## src/rtl/ex_operand_stage_if.sv

```systemverilog
// rtl/ex_operand_stage_if.sv - ID/EX operand stage signal bundle
// Purpose: groups the decode-side inputs, the forwarding inputs and the EX-side
// outputs of ex_operand_stage into one interface.
// Modports:
//   master - drives id_*, flush, hold, forward_*, mem_alu_result, wb_result;
//            observes ex_*, stall_if_id, perf_loaduse_cnt
//   slave  - the stage itself (mirror of master)
interface ex_operand_stage_if #(
    parameter int XLEN = 32,
    parameter int RW   = 5
);
    logic            id_valid;
    logic [RW-1:0]   id_rs1;
    logic [RW-1:0]   id_rs2;
    logic [RW-1:0]   id_rd;
    logic [XLEN-1:0] id_rs1_data;
    logic [XLEN-1:0] id_rs2_data;
    logic [XLEN-1:0] id_imm;
    logic            id_alusrc;
    logic            id_regwrite;
    logic            id_memread;
    logic            id_memwrite;
    logic            flush;
    logic            hold;
    logic [1:0]      forward_a;
    logic [1:0]      forward_b;
    logic [XLEN-1:0] mem_alu_result;
    logic [XLEN-1:0] wb_result;
    logic            ex_valid;
    logic            ex_regwrite;
    logic            ex_memread;
    logic            ex_memwrite;
    logic            ex_alusrc;
    logic [RW-1:0]   ex_rs1;
    logic [RW-1:0]   ex_rs2;
    logic [RW-1:0]   ex_rd;
    logic [XLEN-1:0] ex_op_a;
    logic [XLEN-1:0] ex_op_b;
    logic [XLEN-1:0] ex_store_data;
    logic            stall_if_id;
    logic [31:0]     perf_loaduse_cnt;

    modport master (
        output id_valid, id_rs1, id_rs2, id_rd, id_rs1_data, id_rs2_data, id_imm,
        output id_alusrc, id_regwrite, id_memread, id_memwrite,
        output flush, hold, forward_a, forward_b, mem_alu_result, wb_result,
        input  ex_valid, ex_regwrite, ex_memread, ex_memwrite, ex_alusrc,
        input  ex_rs1, ex_rs2, ex_rd, ex_op_a, ex_op_b, ex_store_data,
        input  stall_if_id, perf_loaduse_cnt
    );

    modport slave (
        input  id_valid, id_rs1, id_rs2, id_rd, id_rs1_data, id_rs2_data, id_imm,
        input  id_alusrc, id_regwrite, id_memread, id_memwrite,
        input  flush, hold, forward_a, forward_b, mem_alu_result, wb_result,
        output ex_valid, ex_regwrite, ex_memread, ex_memwrite, ex_alusrc,
        output ex_rs1, ex_rs2, ex_rd, ex_op_a, ex_op_b, ex_store_data,
        output stall_if_id, perf_loaduse_cnt
    );
endinterface

```

## src/rtl/ex_operand_stage.sv

```systemverilog
// rtl/ex_operand_stage.sv - ID/EX pipeline register with load-use bubble and operand forwarding mux
// Purpose: captures the decoded ID instruction, inserts a single bubble on a
// load-use hazard (stalling IF/ID), and builds ALU operands / store data from
// the registered EX state and the two-bit forwarding selects.
// Ports:
//   clk   - rising-edge clock
//   reset - synchronous, active-high
//   bus   - ex_operand_stage_if.slave (ID inputs, flush/hold, forwarding
//           selects and sources, EX outputs, stall_if_id, perf_loaduse_cnt)
// Optional feature: EX_LOADUSE_PERF_EN enables the 32-bit load-use bubble
// counter; when undefined perf_loaduse_cnt is tied to 0.
module ex_operand_stage #(
    parameter int XLEN = 32,
    parameter int RW   = 5
) (
    input logic              clk,
    input logic              reset,
    ex_operand_stage_if.slave bus
);
    logic [XLEN-1:0] rs1_data;
    logic [XLEN-1:0] rs2_data;
    logic [XLEN-1:0] imm;
    logic            lu;
    logic [XLEN-1:0] fa;
    logic [XLEN-1:0] fb;

    // A load in EX whose destination is read by the ID instruction cannot be
    // forwarded in time; x0 never creates a dependency.
    assign lu = bus.ex_valid & bus.ex_memread & (bus.ex_rd != '0) & bus.id_valid &
                ((bus.ex_rd == bus.id_rs1) | (bus.ex_rd == bus.id_rs2));

    // A redirect kills the ID instruction anyway, so there is nothing to hold.
    assign bus.stall_if_id = ~bus.flush & (bus.hold | lu);

    always_ff @(posedge clk) begin
        if (reset || bus.flush) begin
            bus.ex_valid    <= 1'b0;
            bus.ex_regwrite <= 1'b0;
            bus.ex_memread  <= 1'b0;
            bus.ex_memwrite <= 1'b0;
            bus.ex_alusrc   <= 1'b0;
            bus.ex_rs1      <= '0;
            bus.ex_rs2      <= '0;
            bus.ex_rd       <= '0;
            rs1_data        <= '0;
            rs2_data        <= '0;
            imm             <= '0;
        end else if (bus.hold) begin
            // frozen: every register keeps its value
        end else if (lu) begin
            // Bubble: only control and rd matter; operands are left as they are.
            bus.ex_valid    <= 1'b0;
            bus.ex_regwrite <= 1'b0;
            bus.ex_memread  <= 1'b0;
            bus.ex_memwrite <= 1'b0;
            bus.ex_alusrc   <= 1'b0;
            bus.ex_rd       <= '0;
        end else begin
            bus.ex_valid    <= bus.id_valid;
            bus.ex_regwrite <= bus.id_regwrite;
            bus.ex_memread  <= bus.id_memread;
            bus.ex_memwrite <= bus.id_memwrite;
            bus.ex_alusrc   <= bus.id_alusrc;
            bus.ex_rs1      <= bus.id_rs1;
            bus.ex_rs2      <= bus.id_rs2;
            bus.ex_rd       <= bus.id_rd;
            rs1_data        <= bus.id_rs1_data;
            rs2_data        <= bus.id_rs2_data;
            imm             <= bus.id_imm;
        end
    end

    // Reserved code 11 and any reference to x0 fall back to the register value.
    function automatic logic [XLEN-1:0] fwd_sel(
        input logic [1:0]      code,
        input logic [RW-1:0]   idx,
        input logic [XLEN-1:0] regv,
        input logic [XLEN-1:0] mem,
        input logic [XLEN-1:0] wb
    );
        logic [XLEN-1:0] r;
        r = regv;
        if (idx != '0) begin
            if (code == 2'b01)      r = mem;
            else if (code == 2'b10) r = wb;
        end
        return r;
    endfunction

    assign fa = fwd_sel(bus.forward_a, bus.ex_rs1, rs1_data, bus.mem_alu_result, bus.wb_result);
    assign fb = fwd_sel(bus.forward_b, bus.ex_rs2, rs2_data, bus.mem_alu_result, bus.wb_result);

    assign bus.ex_op_a       = fa;
    assign bus.ex_op_b       = bus.ex_alusrc ? imm : fb;
    assign bus.ex_store_data = fb;

`ifdef EX_LOADUSE_PERF_EN
    logic [31:0] lu_cnt;

    // Counts only edges where the bubble is actually inserted.
    always_ff @(posedge clk) begin
        if (reset) begin
            lu_cnt <= '0;
        end else if (!bus.flush && !bus.hold && lu) begin
            lu_cnt <= lu_cnt + 32'd1;
        end
    end

    assign bus.perf_loaduse_cnt = lu_cnt;
`else
    assign bus.perf_loaduse_cnt = 32'd0;
`endif
endmodule

```

## src/flat_wrapper.sv

```systemverilog
// flat-port wrapper written by rule: the top's interface ports become plain ports
module ex_operand_stage_flat 
#(
    parameter int XLEN = 32,
    parameter int RW   = 5
)
  (clk, reset, bus_id_valid, bus_id_rs1, bus_id_rs2, bus_id_rd, bus_id_rs1_data, bus_id_rs2_data, bus_id_imm, bus_id_alusrc, bus_id_regwrite, bus_id_memread, bus_id_memwrite, bus_flush, bus_hold, bus_forward_a, bus_forward_b, bus_mem_alu_result, bus_wb_result, bus_ex_valid, bus_ex_regwrite, bus_ex_memread, bus_ex_memwrite, bus_ex_alusrc, bus_ex_rs1, bus_ex_rs2, bus_ex_rd, bus_ex_op_a, bus_ex_op_b, bus_ex_store_data, bus_stall_if_id, bus_perf_loaduse_cnt);
  ex_operand_stage_if #(.XLEN(XLEN), .RW(RW)) bus_i ();
  input logic clk;
  input logic reset;
  input wire logic [$bits(bus_i.id_valid)-1:0] bus_id_valid;
  input wire logic [$bits(bus_i.id_rs1)-1:0] bus_id_rs1;
  input wire logic [$bits(bus_i.id_rs2)-1:0] bus_id_rs2;
  input wire logic [$bits(bus_i.id_rd)-1:0] bus_id_rd;
  input wire logic [$bits(bus_i.id_rs1_data)-1:0] bus_id_rs1_data;
  input wire logic [$bits(bus_i.id_rs2_data)-1:0] bus_id_rs2_data;
  input wire logic [$bits(bus_i.id_imm)-1:0] bus_id_imm;
  input wire logic [$bits(bus_i.id_alusrc)-1:0] bus_id_alusrc;
  input wire logic [$bits(bus_i.id_regwrite)-1:0] bus_id_regwrite;
  input wire logic [$bits(bus_i.id_memread)-1:0] bus_id_memread;
  input wire logic [$bits(bus_i.id_memwrite)-1:0] bus_id_memwrite;
  input wire logic [$bits(bus_i.flush)-1:0] bus_flush;
  input wire logic [$bits(bus_i.hold)-1:0] bus_hold;
  input wire logic [$bits(bus_i.forward_a)-1:0] bus_forward_a;
  input wire logic [$bits(bus_i.forward_b)-1:0] bus_forward_b;
  input wire logic [$bits(bus_i.mem_alu_result)-1:0] bus_mem_alu_result;
  input wire logic [$bits(bus_i.wb_result)-1:0] bus_wb_result;
  output wire logic [$bits(bus_i.ex_valid)-1:0] bus_ex_valid;
  output wire logic [$bits(bus_i.ex_regwrite)-1:0] bus_ex_regwrite;
  output wire logic [$bits(bus_i.ex_memread)-1:0] bus_ex_memread;
  output wire logic [$bits(bus_i.ex_memwrite)-1:0] bus_ex_memwrite;
  output wire logic [$bits(bus_i.ex_alusrc)-1:0] bus_ex_alusrc;
  output wire logic [$bits(bus_i.ex_rs1)-1:0] bus_ex_rs1;
  output wire logic [$bits(bus_i.ex_rs2)-1:0] bus_ex_rs2;
  output wire logic [$bits(bus_i.ex_rd)-1:0] bus_ex_rd;
  output wire logic [$bits(bus_i.ex_op_a)-1:0] bus_ex_op_a;
  output wire logic [$bits(bus_i.ex_op_b)-1:0] bus_ex_op_b;
  output wire logic [$bits(bus_i.ex_store_data)-1:0] bus_ex_store_data;
  output wire logic [$bits(bus_i.stall_if_id)-1:0] bus_stall_if_id;
  output wire logic [$bits(bus_i.perf_loaduse_cnt)-1:0] bus_perf_loaduse_cnt;
  assign bus_i.id_valid = bus_id_valid;
  assign bus_i.id_rs1 = bus_id_rs1;
  assign bus_i.id_rs2 = bus_id_rs2;
  assign bus_i.id_rd = bus_id_rd;
  assign bus_i.id_rs1_data = bus_id_rs1_data;
  assign bus_i.id_rs2_data = bus_id_rs2_data;
  assign bus_i.id_imm = bus_id_imm;
  assign bus_i.id_alusrc = bus_id_alusrc;
  assign bus_i.id_regwrite = bus_id_regwrite;
  assign bus_i.id_memread = bus_id_memread;
  assign bus_i.id_memwrite = bus_id_memwrite;
  assign bus_i.flush = bus_flush;
  assign bus_i.hold = bus_hold;
  assign bus_i.forward_a = bus_forward_a;
  assign bus_i.forward_b = bus_forward_b;
  assign bus_i.mem_alu_result = bus_mem_alu_result;
  assign bus_i.wb_result = bus_wb_result;
  assign bus_ex_valid = bus_i.ex_valid;
  assign bus_ex_regwrite = bus_i.ex_regwrite;
  assign bus_ex_memread = bus_i.ex_memread;
  assign bus_ex_memwrite = bus_i.ex_memwrite;
  assign bus_ex_alusrc = bus_i.ex_alusrc;
  assign bus_ex_rs1 = bus_i.ex_rs1;
  assign bus_ex_rs2 = bus_i.ex_rs2;
  assign bus_ex_rd = bus_i.ex_rd;
  assign bus_ex_op_a = bus_i.ex_op_a;
  assign bus_ex_op_b = bus_i.ex_op_b;
  assign bus_ex_store_data = bus_i.ex_store_data;
  assign bus_stall_if_id = bus_i.stall_if_id;
  assign bus_perf_loaduse_cnt = bus_i.perf_loaduse_cnt;
  ex_operand_stage #(.XLEN(XLEN), .RW(RW)) u_core (.clk(clk), .reset(reset), .bus(bus_i));
endmodule
```

## config.mk

```make
export PLATFORM = asap7
export DESIGN_NAME = ex_operand_stage_flat
export DESIGN_NICKNAME = d
export VERILOG_FILES = /design/src/rtl/ex_operand_stage_if.sv /design/src/rtl/ex_operand_stage.sv /design/src/flat_wrapper.sv
export SDC_FILE = /design/constraint.sdc
export NUM_CORES = 1
export LEC_CHECK = 0
export BUFFER_PORTS_ARGS = -buffer_cell BUFx2_ASAP7_75t_R
export CAP_MARGIN = 25
export CORE_UTILIZATION = 41
export CORNER = BC
export CTS_CLUSTER_SIZE = 24
export DETAILED_ROUTE_END_ITERATION = 12
export GPL_TIMING_DRIVEN = 0
export PLACE_DENSITY = 0.75
export SLEW_MARGIN = 40
export SYNTH_ARGS = -nofsm -noshare
export SYNTH_HDL_FRONTEND = slang
export SYNTH_SLANG_ARGS = --single-unit
```

## constraint.sdc

```tcl
# times in ps, capacitances in fF
create_clock -name clk -period 240 [get_ports clk]
set_clock_uncertainty 20 [all_clocks]
set_input_delay 36 -clock clk [delete_from_list [all_inputs] [get_ports clk]]
set_output_delay 36 -clock clk [all_outputs]
set_load 3 [all_outputs]
```

## asap7_excerpts/config.mk

```make
# Some lines of asap7/config.mk
# The design's config.mk overrides what is set with ?=.
export DONT_USE_CELLS          = *x1p*_ASAP7* *xp*_ASAP7*
export DONT_USE_CELLS          += SDF* ICG*
export PLACE_DENSITY ?= 0.60
export MIN_ROUTING_LAYER       ?= M2
export MIN_CLK_ROUTING_LAYER   ?= M4
export MAX_ROUTING_LAYER       ?= M7
```

## asap7_excerpts/tech.lef

```lef
# Some lines of asap7/lef/asap7_tech_1x_201209.lef
LAYER M2
  TYPE ROUTING ;
  DIRECTION HORIZONTAL ;
  WIDTH 0.018 ;
  PITCH 0.045 0.036 ;
END M2
LAYER M3
  TYPE ROUTING ;
  DIRECTION VERTICAL ;
  PITCH 0.036 ;
  WIDTH 0.018 ;
END M3
LAYER M4
  TYPE ROUTING ;
  DIRECTION HORIZONTAL ;
  PITCH 0.048 ;
  WIDTH 0.024 ;
END M4
LAYER M5
  TYPE ROUTING ;
  DIRECTION VERTICAL ;
  PITCH 0.048 ;
  WIDTH 0.024 ;
END M5
LAYER M6
  TYPE ROUTING ;
  DIRECTION HORIZONTAL ;
  PITCH 0.064 ;
  WIDTH 0.032 ;
END M6
LAYER M7
  TYPE ROUTING ;
  DIRECTION VERTICAL ;
  PITCH 0.064 ;
  WIDTH 0.032 ;
  TYPE ROUTING ;
  DIRECTION VERTICAL ;
END M7
# Some lines of asap7/lef/asap7sc7p5t_28_R_1x_220121a.lef
SITE asap7sc7p5t
  CLASS CORE ;
  SIZE 0.054 BY 0.270 ;
END asap7sc7p5t
```

## asap7_excerpts/setRC.tcl

```tcl
# Some lines of asap7/setRC.tcl
# kohm/um and fF/um, for estimates until the routed wires are extracted.
set_layer_rc -layer M2 -resistance 4.62311E-02 -capacitance 1.84542E-01
set_layer_rc -layer M3 -resistance 3.63251E-02 -capacitance 1.53955E-01
set_layer_rc -layer M4 -resistance 2.03083E-02 -capacitance 1.89434E-01
set_layer_rc -layer M5 -resistance 1.93005E-02 -capacitance 1.71593E-01
set_layer_rc -layer M6 -resistance 1.18619E-02 -capacitance 1.76146E-01
set_layer_rc -layer M7 -resistance 1.25311E-02 -capacitance 1.47030E-01
set_wire_rc -signal -resistance 3.23151E-02 -capacitance 1.73323E-01
set_wire_rc -clock -resistance 5.13971E-02 -capacitance 1.44549E-01
```

## asap7_excerpts/cells.lib

```liberty
/* An excerpt, not the whole library; the values are those that the flow read. It holds, for a
   selection of cell families, the type with the most instances after synthesis (run 1). It also
   covers part of the worst setup path after synthesis (run 1). Some of that path's arcs have their
   delay table, with only the index points near the path's slews and loads. Units and nominal
   conditions, the same in each file, are given once. Everything else is left out. */
/* asap7/lib/NLDM/asap7sc7p5t_AO_RVT_FF_nldm_211120.lib.gz */
library (asap7sc7p5t_AO_RVT_FF_nldm_211120) {
  delay_model : table_lookup;
  capacitive_load_unit (1,ff);
  leakage_power_unit : "1pW";
  time_unit : "1ps";
  voltage_unit : "1V";
  input_threshold_pct_fall : 50;
  input_threshold_pct_rise : 50;
  nom_temperature : 0;
  nom_voltage : 0.77;
  output_threshold_pct_fall : 50;
  output_threshold_pct_rise : 50;
  slew_lower_threshold_pct_fall : 10;
  slew_lower_threshold_pct_rise : 10;
  slew_upper_threshold_pct_fall : 90;
  slew_upper_threshold_pct_rise : 90;
  operating_conditions (PVT_0P77V_0C) {
    process : 1;
    temperature : 0;
    voltage : 0.77;
  }
  lu_table_template (delay_template_7x7_x1) {
    variable_1 : input_net_transition;
    variable_2 : total_output_net_capacitance;
  }
  cell (AOI21x1_ASAP7_75t_R) {
    area : 0.11664;
    pin (Y) {
      direction : output;
      function : "(!A1 * !B) + (!A2 * !B)";
      timing () {
        related_pin : "A2";
        timing_sense : negative_unate;
        timing_type : combinational;
        cell_rise (delay_template_7x7_x1) {
          index_1 ("10, 20");
          index_2 ("2.88, 5.76");
          values ( \
            "14.3608, 21.6687", \
            "16.7629, 24.143" \
          );
        }
      }
    }
    pin (A1) {
      direction : input;
      capacitance : 1.23979;
    }
    pin (A2) {
      direction : input;
      capacitance : 1.08977;
    }
    pin (B) {
      direction : input;
      capacitance : 1.24162;
    }
  }
}
/* asap7/lib/NLDM/asap7sc7p5t_INVBUF_RVT_FF_nldm_220122.lib.gz */
library (asap7sc7p5t_INVBUF_RVT_FF_nldm_211120) {
  lu_table_template (delay_template_7x7_x1) {
    variable_1 : input_net_transition;
    variable_2 : total_output_net_capacitance;
  }
  cell (BUFx2_ASAP7_75t_R) {
    area : 0.0729;
    leakage_power () {
      value : 86.9786;
    }
    pin (Y) {
      direction : output;
      function : "A";
    }
    pin (A) {
      direction : input;
      capacitance : 0.577042;
    }
  }
  cell (BUFx6f_ASAP7_75t_R) {
    area : 0.1458;
    pin (Y) {
      direction : output;
      function : "A";
      timing () {
        related_pin : "A";
        timing_sense : positive_unate;
        timing_type : combinational;
        cell_fall (delay_template_7x7_x1) {
          index_1 ("5, 10, 20, 40");
          index_2 ("5.76, 11.52, 23.04");
          values ( \
            "13.293, 16.0337, 20.8956", \
            "14.9841, 17.745, 22.5971", \
            "18.0847, 20.795, 25.6444", \
            "22.59, 25.426, 30.38" \
          );
        }
      }
    }
    pin (A) {
      direction : input;
      capacitance : 1.33316;
    }
  }
}
/* asap7/lib/NLDM/asap7sc7p5t_SIMPLE_RVT_FF_nldm_211120.lib.gz */
library (asap7sc7p5t_SIMPLE_RVT_FF_nldm_250407) {
  lu_table_template (delay_template_7x7) {
    variable_1 : input_net_transition;
    variable_2 : total_output_net_capacitance;
  }
  cell (AND3x1_ASAP7_75t_R) {
    area : 0.08748;
    cell_leakage_power : 64.4823;
    leakage_power () {
      value : 64.4823;
    }
    pin (Y) {
      direction : output;
      function : "(A * B * C)";
    }
    pin (A) {
      direction : input;
      capacitance : 0.653322;
    }
    pin (B) {
      direction : input;
      capacitance : 0.612447;
    }
    pin (C) {
      direction : input;
      capacitance : 0.645417;
    }
  }
  cell (AND5x1_ASAP7_75t_R) {
    area : 0.11664;
    pin (Y) {
      direction : output;
      function : "(A * B * C * D * E)";
      timing () {
        related_pin : "D";
        timing_sense : positive_unate;
        timing_type : combinational;
        cell_fall (delay_template_7x7) {
          index_1 ("20, 40");
          index_2 ("5.76, 11.52");
          values ( \
            "33.2821, 46.7168", \
            "38.889, 52.3186" \
          );
        }
      }
    }
    pin (A) {
      direction : input;
      capacitance : 0.565781;
    }
    pin (B) {
      direction : input;
      capacitance : 0.521039;
    }
    pin (C) {
      direction : input;
      capacitance : 0.519626;
    }
    pin (D) {
      direction : input;
      capacitance : 0.519304;
    }
    pin (E) {
      direction : input;
      capacitance : 0.560405;
    }
  }
  cell (OR3x1_ASAP7_75t_R) {
    area : 0.08748;
    cell_leakage_power : 72.8067;
    leakage_power () {
      value : 72.8067;
    }
    pin (Y) {
      direction : output;
      function : "(A) + (B) + (C)";
    }
    pin (A) {
      direction : input;
      capacitance : 0.653695;
    }
    pin (B) {
      direction : input;
      capacitance : 0.613187;
    }
    pin (C) {
      direction : input;
      capacitance : 0.646268;
    }
  }
  cell (OR4x2_ASAP7_75t_R) {
    area : 0.11664;
    pin (Y) {
      direction : output;
      function : "(A) + (B) + (C) + (D)";
      timing () {
        related_pin : "D";
        timing_sense : positive_unate;
        timing_type : combinational;
        cell_fall (delay_template_7x7) {
          index_1 ("5, 10, 20");
          index_2 ("2.88, 5.76, 11.52");
          values ( \
            "34.883, 40.1276, 48.715", \
            "35.6892, 40.9294, 49.5161", \
            "37.1541, 42.398, 50.9912" \
          );
        }
      }
    }
    pin (A) {
      direction : input;
      capacitance : 0.656953;
    }
    pin (B) {
      direction : input;
      capacitance : 0.61397;
    }
    pin (C) {
      direction : input;
      capacitance : 0.611683;
    }
    pin (D) {
      direction : input;
      capacitance : 0.629715;
    }
  }
}
```

Use of the excerpt's cells after synthesis (run 1) --
Instances and area:
- OR3x1 | count 244, area 21.345 um^2
- AND3x1 | count 223, area 19.508 um^2
- BUFx2 | count 172, area 12.539 um^2
- AOI21x1 | count 33, area 3.849 um^2
- AND5x1 | count 3, area 0.350 um^2
- BUFx6f | count 1, area 0.146 um^2
- OR4x2 | count 1, area 0.117 um^2
- types not in the excerpt (24) | count 785, area 109.612 um^2
- all cells | count 1462, area 167.466 um^2

Worst setup path after synthesis (run 1), arc by arc --
Ideal clock, no wire load.
Start of the path: path type register -> output, clock arrival at the launching flip-flop 0.0 ps
Arc by arc:
- DFFHQNx1 | timing arc CLK->QN, edge in and out rise->fall, input slew 0.0 ps, load capacitance 4.59 fF, cell delay 45.3 ps, arrival at the output 45.3 ps
- AND5x1 | timing arc D->Y, edge in and out fall->fall, input slew 32.7 ps, load capacitance 0.63 fF, cell delay 24.9 ps, arrival at the output 70.2 ps
- OR4x2 | timing arc D->Y, edge in and out fall->fall, input slew 6.5 ps, load capacitance 4.33 fF, cell delay 37.8 ps, arrival at the output 108.0 ps
- BUFx6f | timing arc A->Y, edge in and out fall->fall, input slew 19.7 ps, load capacitance 6.64 fF, cell delay 18.4 ps, arrival at the output 126.4 ps
- AO21x1 | timing arc B->Y, edge in and out fall->fall, input slew 9.4 ps, load capacitance 1.13 fF, cell delay 17.2 ps, arrival at the output 143.6 ps
- BUFx3 | timing arc A->Y, edge in and out fall->fall, input slew 9.2 ps, load capacitance 5.03 fF, cell delay 17.2 ps, arrival at the output 160.7 ps
- AOI21x1 | timing arc A2->Y, edge in and out fall->rise, input slew 11.6 ps, load capacitance 3.00 fF, cell delay 15.1 ps, arrival at the output 175.8 ps
End of the path: data arrival time 175.8 ps, required time 184.0 ps, setup slack 8.2 ps

==> results of run 1 <==
stage by stage:
stage	instance area [um2]	power, mW	util	cells
2_1_floorplan	169	1.48	-	1493
3_3_place_gp	195	1.75	0.484	1940
3_5_place_dp	195	1.76	0.484	1940
4_1_cts	219	2.88	0.545	2120
5_1_grt	231	3.04	0.575	2153
6_report	231	2.99	0.575	2153
logic make-up after synthesis:
kind of cell | Yosys count
AO/OA/AOI/OAI | 386
XOR/XNOR | 10
buffers and inverters | 374
flip-flops | 116
other | 1
AND/OR/NAND/NOR | 575
registers in the layout, indices dropped and copies added (netlist names):
register	cells
u_core.bus.ex_rs2	5
u_core.bus.ex_rd	5
u_core.bus.ex_alusrc	1
u_core.rs1_data	32
u_core.imm	32
u_core.bus.ex_rs1	5
u_core.rs2_data	32
u_core.bus.ex_valid	1
u_core.bus.ex_memread	1
u_core.bus.ex_regwrite	1
u_core.bus.ex_memwrite	1
cells in the final DEF (no fill, tap or decap), types with 33 or more instances in the layout:
cell and count:
BUFx2 477, OR3x1 244, AND3x1 222, INVx1 151
BUFx6f 125, AO32x1 116, DFFHQNx1 114, AOI211x1 106
NAND2x1 64, BUFx3 43, BUFx12f 38, AOI21x1 33
per-layer routing:
| metal | wire length, um | track usage | up-vias |
|---|---|---|---|
| M1 | - | - | 6449 |
| M2 | 2000 | 0.327 | 9594 |
| M3 | 3040 | 0.296 | 2252 |
| M4 | 1260 | 0.0642 | 303 |
| M5 | 331 | 0.0434 | 10 |
| M6 | 6 | 0 | 0 |
| M7 | 0 | 0 | - |
where the power goes:
part	switching, mW	leakage (nW)	internal [mW]
combinational	0.576	148	0.637
clock	0.387	5.25	0.574
sequential	0.0333	19.0	0.786
total	0.997	172	2.00
timing repair:
item	in CTS	in global routing
endpoints found under the setup margin	98	198
pin swaps	5	27
cloned	1	25
endpoints found under the hold margin	112	1
hold buffers	132	1
resized for setup	230	210
setup buffers	15	12
final timing paths:
| check | to | cells past startpoint | slack [ps] | from |
|---|---|---|---|---|
| setup / recovery | bus_ex_op_a[30] | 6 | -80 | u_core.bus.ex_rs1[4] |
| hold / removal | u_core.bus.ex_rs1[2] | 4 | 2 | bus_id_rs1[2] |
| setup reg to reg | u_core.rs1_data[15] | 10 | -17 | u_core.bus.ex_rd[1] |
| hold reg to reg | u_core.bus.ex_memwrite | 2 | 30 | u_core.bus.ex_memwrite |
area by class of cell:
cell class              instances  area, um2  share of cell area
clock buffers                  21       4.59              0.0199
inverters                     153       6.72              0.0291
tie cells                      32       1.40             0.00605
flip-flops and latches        116       33.9               0.146
clock inverters                11       1.05             0.00454
multi-input cells             971        111               0.478
plain buffers                 217       22.4              0.0970
repair buffers                484       46.4               0.201
well taps                     148       4.32              0.0187
worst max-delay path: cells and delay by family (launching register included):
kind	cells	cell delay, ps
AOI/OAI and AO/OA	1	33
buffers and inverters	3	45
DFF	1	43
and+or+nand+nor	2	74
==> impl_metrics.toml, run 1 <==
[run_status]
status = "finished, violations left"
violations = "negative setup slack"

[logic_synthesis]
netlist_top_cells_area = "DFFHQNx1, OR3x1, AND3x1, AOI211x1, AO32x1"
synth_area_per_cell_um2 = 0.115
synth_cell_types = 31
synth_xor_area_frac = 0.0100
ys_seq_area_frac = 0.202
synth_fa_ha_area_frac = 0
synth_comb_area_leader = "compound AO/OA/AOI/OAI gates"
synth_area_um2 = 167
yosys_warnings = 1
yosys-top-cells-count = "OR3x1, AND3x1, BUFx2"
yosys.area_share.simple = 0.303
yosysMostFrequentCell = "OR3x1"
synth_top_area_frac = 0.202
async_flop_share = 0
ys_ff_latch = 116
yosysTopAreaCell = "DFFHQNx1"
synth_compound_area_frac = 0.341
synth_ff_type = "DFFHQNx1"
syn_inst = 1462

[setup_path]
crit_chain = "INVx1 -> OR5x1 -> AND3x4 -> BUFx6f -> AO222x2 -> BUFx6f"
arrival_ps = 264
critPathCaptureType = "output port"
worst-setup-path-type = "flip-flop to output port"
max_stage_delay_ps = 45
cp_slowest_cell = "OR5x1"
cp-start-kind = "flip-flop"
critPathMaxFanout = 10
crit_required_ps = 184
crit_top_cell = "BUFx6f"

[place]
io_buffers = 299
gp_congestion = 0.630
dp_hpwl_um = 4830
pre_cts_ws_ps = -41.3

[timing]
hold_viol_final = 0
fin_tns_setup_ps = -8251
slew_viol_final = 0
hold-worst-slack_ps = 2.46
setup_viol_count_final = 203
setup_ws_ps = -79.8
rsz0062_at_grt = "yes"
period_minus_slack_ps = 320
fmax_mhz = 3130
worstMarginPinSlew_ps = 60.6
fin_crit_sh = 1.33
max-slew-margin-rel = 0.810

[drt]
wl_per_cell_um = 3.08
dr.pass1.iters = 4
drcViolationCount = 0
ant_nets = 0
dr_total_vias = 18608
viasPerCell = 8.64
drt_iter0_markers = 577
wl_um = 6640

[die]
die_area_um2 = 493
coreArea_um2 = 402
die_x_um = 22.2
num_io_pins = 337
rows = 74
initial_core_util = 0.416
die_h_um = 22.2

[cells_and_area]
fin_nets = 2180
layout-drive-gt1-share = 0.437
n_antenna_cell = 0
area_growth_pct = 38.1
fillCellCount = 1926

[clock_tree]
clk_pin_slew_ps = 12
h-tree-depth = 4
cts-root-buf = "BUFx4"
cts_tree = "done"
clk_path_buf_depth = 2
cts_sinks = 116
cts_buffers = 17
insertion_delay_ps = 64

[global_route]
grt_max_degree = 17
grt_pass1_wl_um = 9110
grt_use_total = 0.150
grt_remaining_overflow = 0
grt_pass1_vias = 16168

[min_path]
min_path_type = "input pin to flip-flop"

[power]
p_per_area_nw_per_um2 = 12900
p_leak_nw = 172
vdd_ir_drop_max_mv = 5.83

[flow_run]
max_cap_viol_count = 0
Power figures use the tool's default switching activity.
==> run 2, diff against run 1 <==
--- a/config.mk
+++ b/config.mk
@@ -7,11 +7,13 @@
 export LEC_CHECK = 0
 export BUFFER_PORTS_ARGS = -buffer_cell BUFx2_ASAP7_75t_R
 export CAP_MARGIN = 25
+export CORE_ASPECT_RATIO = 0.5
 export CORE_UTILIZATION = 41
 export CORNER = BC
 export CTS_CLUSTER_SIZE = 24
 export DETAILED_ROUTE_END_ITERATION = 12
 export GPL_TIMING_DRIVEN = 0
+export HOLD_SLACK_MARGIN = 3.0
 export PLACE_DENSITY = 0.75
 export SLEW_MARGIN = 40
 export SYNTH_ARGS = -nofsm -noshare
==> run 2 against run 1 <==
The flow still finishes with violations (negative setup slack). Total power up 8.2%. Sequential power about the same. Register-to-register slack better by 7 ps. Count of clock-buffer cells in the layout up 6. Via count down 1.2%. Global-route usage up 0.068 points. Final area down 1.9%. Clock power up 27%. Critical endpoint is now bus_ex_op_a[16]. Largest power group is now the clock network. Highest routed layer is now M7.
==> impl_metrics.toml, run 2 (synthesis gave the netlist of run 1 again) <==
[cells_and_area]
fillCellCount = 1999
register_area_um2 = 33.9
layout_common_cells = "BUFx2, OR3x1, AND3x1"
fin_area_um2 = 227
layout-drive-gt1-share = 0.434
fin_nets = 2167
area_growth_pct = 35.5
multi_input_area_um2 = 110
n_antenna_cell = 0
largestRegisters = "u_core.imm: 32 flops, u_core.rs1_data: 32 flops, u_core.rs2_data: 32 flops"
postLayoutCoreUtil = 0.567
final_common_cell = "BUFx2"

[drt]
highest_layer = "M7"
dr_total_vias = 18381
dr.pass1.iters = 5
drt_iter0_markers = 593
m2Wirelength_um = 1910
wl_um = 6460
wl_m3_um = 3040
viasPerCell = 8.66
wl_m4_um = 974
drcViolationCount = 0
ant_nets = 0
wl_per_cell_um = 3.04

[timing]
slew_viol_final = 0
fin_crit_sh = 1.33
worstMarginPinSlew_ps = 63.0
max-slew-margin-rel = 0.803
rsz0062_at_grt = "yes"
setup_viol_count_final = 195
period_minus_slack_ps = 318
fmax_mhz = 3140
setup_ws_ps = -78.1
hold_viol_final = 0

[place]
io_buffers = 299
dp_hpwl_um = 4720
dpl_cell_area_um2 = 194
gp_congestion = 0.625

[setup_path]
worst-setup-path-type = "flip-flop to output port"
r2r_slack_ps = -10
crit_required_ps = 184
cp-start-kind = "flip-flop"
critPathMaxFanout = 10
arrival_ps = 262
critPathCaptureType = "output port"

[global_route]
grt_pass1_vias = 16570
grt_remaining_overflow = 0
grt_pass1_wl_um = 9160
grt_max_degree = 17
grt_use_total = 0.150

[run_status]
violations = "negative setup slack"
status = "finished, violations left"

[clock_tree]
insertion_delay_ps = 62
cts_buffers = 17
clk_pin_slew_ps = 10
cts_tree = "done"
cts_sinks = 116
cts-root-buf = "BUFx8"
h-tree-depth = 4
clk_path_buf_depth = 2

[power]
p_per_area_nw_per_um2 = 14300
vdd_ir_drop_max_mv = 9.16
p_leak_nw = 161

[die]
die_h_um = 16.3
die_area_um2 = 498
initial_core_util = 0.418
rows = 52
die_x_um = 30.6
coreArea_um2 = 400
num_io_pins = 337

[flow_run]
max_cap_viol_count = 0

[min_path]
min_path_type = "input pin to flip-flop"
run 2: cell count changes in the layout (fill, tap and decap cells not counted), moves of 3 or more:
cell / previous run / this run
INVx6: 3 / 0
INVx1: 151 / 148
BUFx6f: 125 / 140
BUFx2: 477 / 491
BUFx12: 1 / 5
BUFx12f: 38 / 10
INVx5: 4 / 0
BUFx10: 16 / 0
BUFx16f: 0 / 16
BUFx3: 43 / 39
BUFx4f: 19 / 13
INVx2: 2 / 5
run 2: timing repair:
| item | CTS | global route |
|---|---|---|
| gates resized for setup | 359 | 18 |
| cloned | 9 | 0 |
| endpoints found under the setup margin | 106 | 204 |
| pin swaps | 38 | 29 |
| hold buffers | 135 | 0 |
| setup buffers | 23 | 5 |
| hold endpoints to repair | 115 | 0 |
run 2: metal layers:
layer  up-vias  global-route usage
M2        9340               0.312
M6           4                   0
M3        2107               0.305
M5          18              0.0713
M4         488              0.0466
M1        6424                   -
M7           -             0.00138
run 2: path summary, 6_finish.rpt:
kind                            cells past startpoint              startpoint                      to
worst max register to register                      8     u_core.bus.ex_rd[1]    u_core.bus.ex_rs2[3]
worst min-delay path                                5     bus_id_rs2_data[25]     u_core.rs2_data[25]
worst max-delay path                                6    u_core.bus.ex_rs1[4]         bus_ex_op_a[16]
worst min register to register                      2  u_core.bus.ex_regwrite  u_core.bus.ex_regwrite
run 2: where the power goes:
| group | switching (mW) | leakage [nW] | internal [mW] | total, mW |
|---|---|---|---|---|
| sequential | 0.0334 | 19.0 | 0.789 | 0.822 |
| combinational | 0.574 | 135 | 0.621 | 1.19 |
| clock | 0.393 | 7.15 | 0.829 | 1.22 |
run 2: worst max-delay path, cell delays in order, from the launching register on:
cell and delay (ps):
DFFHQNx1 44, INVx2 8, OR5x1 45, AND3x4 29, BUFx6f 17, AO222x2 35, BUFx6f 16
run 2: final cells by class:
type,instances,area share
buffer,218,0.0925
tie,32,0.00617
timing repair buffer,470,0.186
inverter,153,0.0298
sequential,116,0.149
clock inverter,5,0.00161
clock buffer,27,0.0309
multi-input combinational,971,0.487
tap,131,0.0168
run 2: per-stage QoR:
| stage | std cells | setup WS, ps | hold WS (ps) | TNS [ps] | total power, mW |
|---|---|---|---|---|---|
| 6_report | 2123 | -78.1 | 8.45 | -7452 | 3.24 |
| 4_1_cts | 2122 | -74.2 | 6.20 | -6726 | 3.21 |
| 5_1_grt | 2123 | -78.1 | 8.79 | -7912 | 3.28 |
| 2_1_floorplan | 1493 | 8.22 | 27.7 | 0 | 1.48 |
| 3_5_place_dp | 1923 | -35.0 | 27.6 | -2607 | 1.76 |
| 3_3_place_gp | 1923 | -33.9 | 27.0 | -2531 | 1.76 |
==> run 3, diff against run 2 <==
--- a/config.mk
+++ b/config.mk
@@ -8,13 +8,13 @@
 export BUFFER_PORTS_ARGS = -buffer_cell BUFx2_ASAP7_75t_R
 export CAP_MARGIN = 25
 export CORE_ASPECT_RATIO = 0.5
-export CORE_UTILIZATION = 41
+export CORE_UTILIZATION = 56
 export CORNER = BC
 export CTS_CLUSTER_SIZE = 24
 export DETAILED_ROUTE_END_ITERATION = 12
 export GPL_TIMING_DRIVEN = 0
 export HOLD_SLACK_MARGIN = 3.0
-export PLACE_DENSITY = 0.75
+export PLACE_DENSITY = 0.94
 export SLEW_MARGIN = 40
 export SYNTH_ARGS = -nofsm -noshare
 export SYNTH_HDL_FRONTEND = slang
==> run 3 against run 2 <==
The flow still finishes with violations (negative setup slack). Critical path depth grew 1. Sequential power increased by 0.7%. Non-clock buffer count increased by 33. Utilization increased by 24 points. Maximum frequency fell by 3.4%. Sequential share of layout area is 0.47 points lower. Largest cell class unchanged.
==> impl_metrics.toml, run 3 (synthesis gave the netlist of run 1 again) <==
[drt]
m2Wirelength_um = 1760
ant_nets = 0
drcViolationCount = 0
wl_per_cell_um = 4.13
wl_m4_um = 2080
dr_total_vias = 22618
wl_um = 8710
viasPerCell = 10.7
dr.pass1.iters = 8
wl_m3_um = 3480
drt_iter0_markers = 1176

[setup_path]
r2r_slack_ps = -26
crit_family = "simple AND/OR/NAND/NOR gates"
critPathCaptureType = "output port"
critPathMaxFanout = 6
worst-setup-path-type = "flip-flop to output port"
cp_slowest_cell = "DFFHQNx1"
arrival_ps = 273
r2r_cells = 9
crit_chain = "AND5x2 -> NOR3x2 -> BUFx6f -> BUFx6f -> AO22x2 -> OR2x2 -> BUFx6f"
crit_end = "bus_ex_store_data[24]"
r2r-start = "u_core.bus.ex_rd[2]"
cp.depth = 7
max_stage_delay_ps = 47
crit_top_cell = "BUFx6f"
r2r_end = "u_core.rs1_data[23]"
cp_num_buf_inv = 3
cp-start-kind = "flip-flop"
crit_required_ps = 184
worstSetupStartpoint = "u_core.bus.ex_rs2[1]"

[timing]
slew_viol_final = 0
setup_ws_ps = -89.2
hold_viol_final = 0
max-slew-margin-rel = 0.806
fmax_mhz = 3040
setup_viol_count_final = 204
rsz0062_at_grt = "yes"
fin_crit_sh = 1.37
worstMarginPinSlew_ps = 62.1
period_minus_slack_ps = 329

[clock_tree]
cts_sinks = 116
cts-root-buf = "BUFx8"
clk_pin_slew_ps = 10
clk_path_buf_depth = 2
insertion_delay_ps = 62
h-tree-depth = 4
cts_buffers = 17
cts_tree = "done"

[global_route]
grt_pass1_wl_um = 10300
grt_max_degree = 17
grt_use_total = 0.224
grt_pass1_vias = 18104
grt_remaining_overflow = 0

[flow_run]
max_cap_viol_count = 0

[die]
die_x_um = 26.5
die_h_um = 14.2
rows = 44
die_area_um2 = 376
coreArea_um2 = 290
initial_core_util = 0.578
num_io_pins = 337

[power]
p_per_area_nw_per_um2 = 14200
p_leak_nw = 180
vdd_ir_drop_max_mv = 6.23

[cells_and_area]
area_growth_pct = 40.0
fin_nets = 2200
n_antenna_cell = 0
layout-drive-gt1-share = 0.451
layout_common_cells = "BUFx2, OR3x1, AND3x1"
final_cells = 2112
final_common_cell = "BUFx2"
largestRegisters = "u_core.imm: 32 flops, u_core.rs1_data: 32 flops, u_core.rs2_data: 32 flops"

[min_path]
hold_depth = 5
min_path_type = "input pin to flip-flop"

[place]
pre_cts_ws_ps = -32.4
io_buffers = 299
gp_congestion = 0.664
dp.cells = 1880
dp_hpwl_um = 4580

[run_status]
status = "finished, violations left"
violations = "negative setup slack"
-- run 3: stage by stage --
stage | hold slack [ps] | TNS [ps] | instance area, um2 | util | power [mW]
after detailed placement | 26.7 | -2271 | 193 | 0.666 | 1.75
after global placement | 26.8 | -2129 | 193 | 0.666 | 1.74
final | 6.66 | -9647 | 234 | 0.809 | 3.33
after CTS | 3.05 | -6464 | 222 | 0.766 | 3.12
after floorplan | 27.7 | 0 | 169 | - | 1.48
after global routing | 8.32 | -9496 | 234 | 0.809 | 3.32
-- run 3: how the worst min path moves through the flow --
stage                            from                      to  slack [ps]
3_3_place_gp   u_core.bus.ex_regwrite  u_core.bus.ex_regwrite          27
6_report          bus_id_rs2_data[26]     u_core.rs2_data[26]           7
2_1_floorplan           bus_id_alusrc    u_core.bus.ex_alusrc          28
4_1_cts                 bus_id_rs2[2]    u_core.bus.ex_rs2[2]           3
5_1_grt            bus_id_rs1_data[1]      u_core.rs1_data[1]           8
3_5_place_dp   u_core.bus.ex_memwrite  u_core.bus.ex_memwrite          27
-- run 3: power by group --
group | internal (mW) | total [mW] | switching (mW)
clock | 0.785 | 1.19 | 0.405
combinational | 0.664 | 1.31 | 0.646
sequential | 0.789 | 0.828 | 0.0399
-- run 3: layout make-up --
class                      count  area (um2)
tie                           32        1.40
clock inverter                 1      0.0729
sequential                   116        33.9
multi-input combinational    971         111
timing repair buffer         503        49.0
tap                           88        2.57
inverter                     153        6.75
clock buffer                  30        6.88
fill                         742        55.5
buffer                       218        23.1
-- run 3: metal layers --
layer / up-vias / global-route usage / share of wire
M7: - / 0 / 0.0055
M6: 27 / 0.000669 / 0.014
M5: 180 / 0.154 / 0.14
M4: 1501 / 0.121 / 0.24
M3: 4304 / 0.425 / 0.40
M2: 10121 / 0.409 / 0.20
M1: 6485 / - / -
-- run 3: repair_timing --
item,CTS,global route
hold buffers,131,2
setup endpoints to repair,106,203
setup buffers,15,17
pin swaps,29,65
resized for setup,320,185
hold endpoints to repair,112,2
cloned,10,31
-- run 3: tightest hold or removal path: cells and delay by family --
kind / cells / cell delay [ps]
and+or+nand+nor: 3 / 42
buffers and inverters: 2 / 23
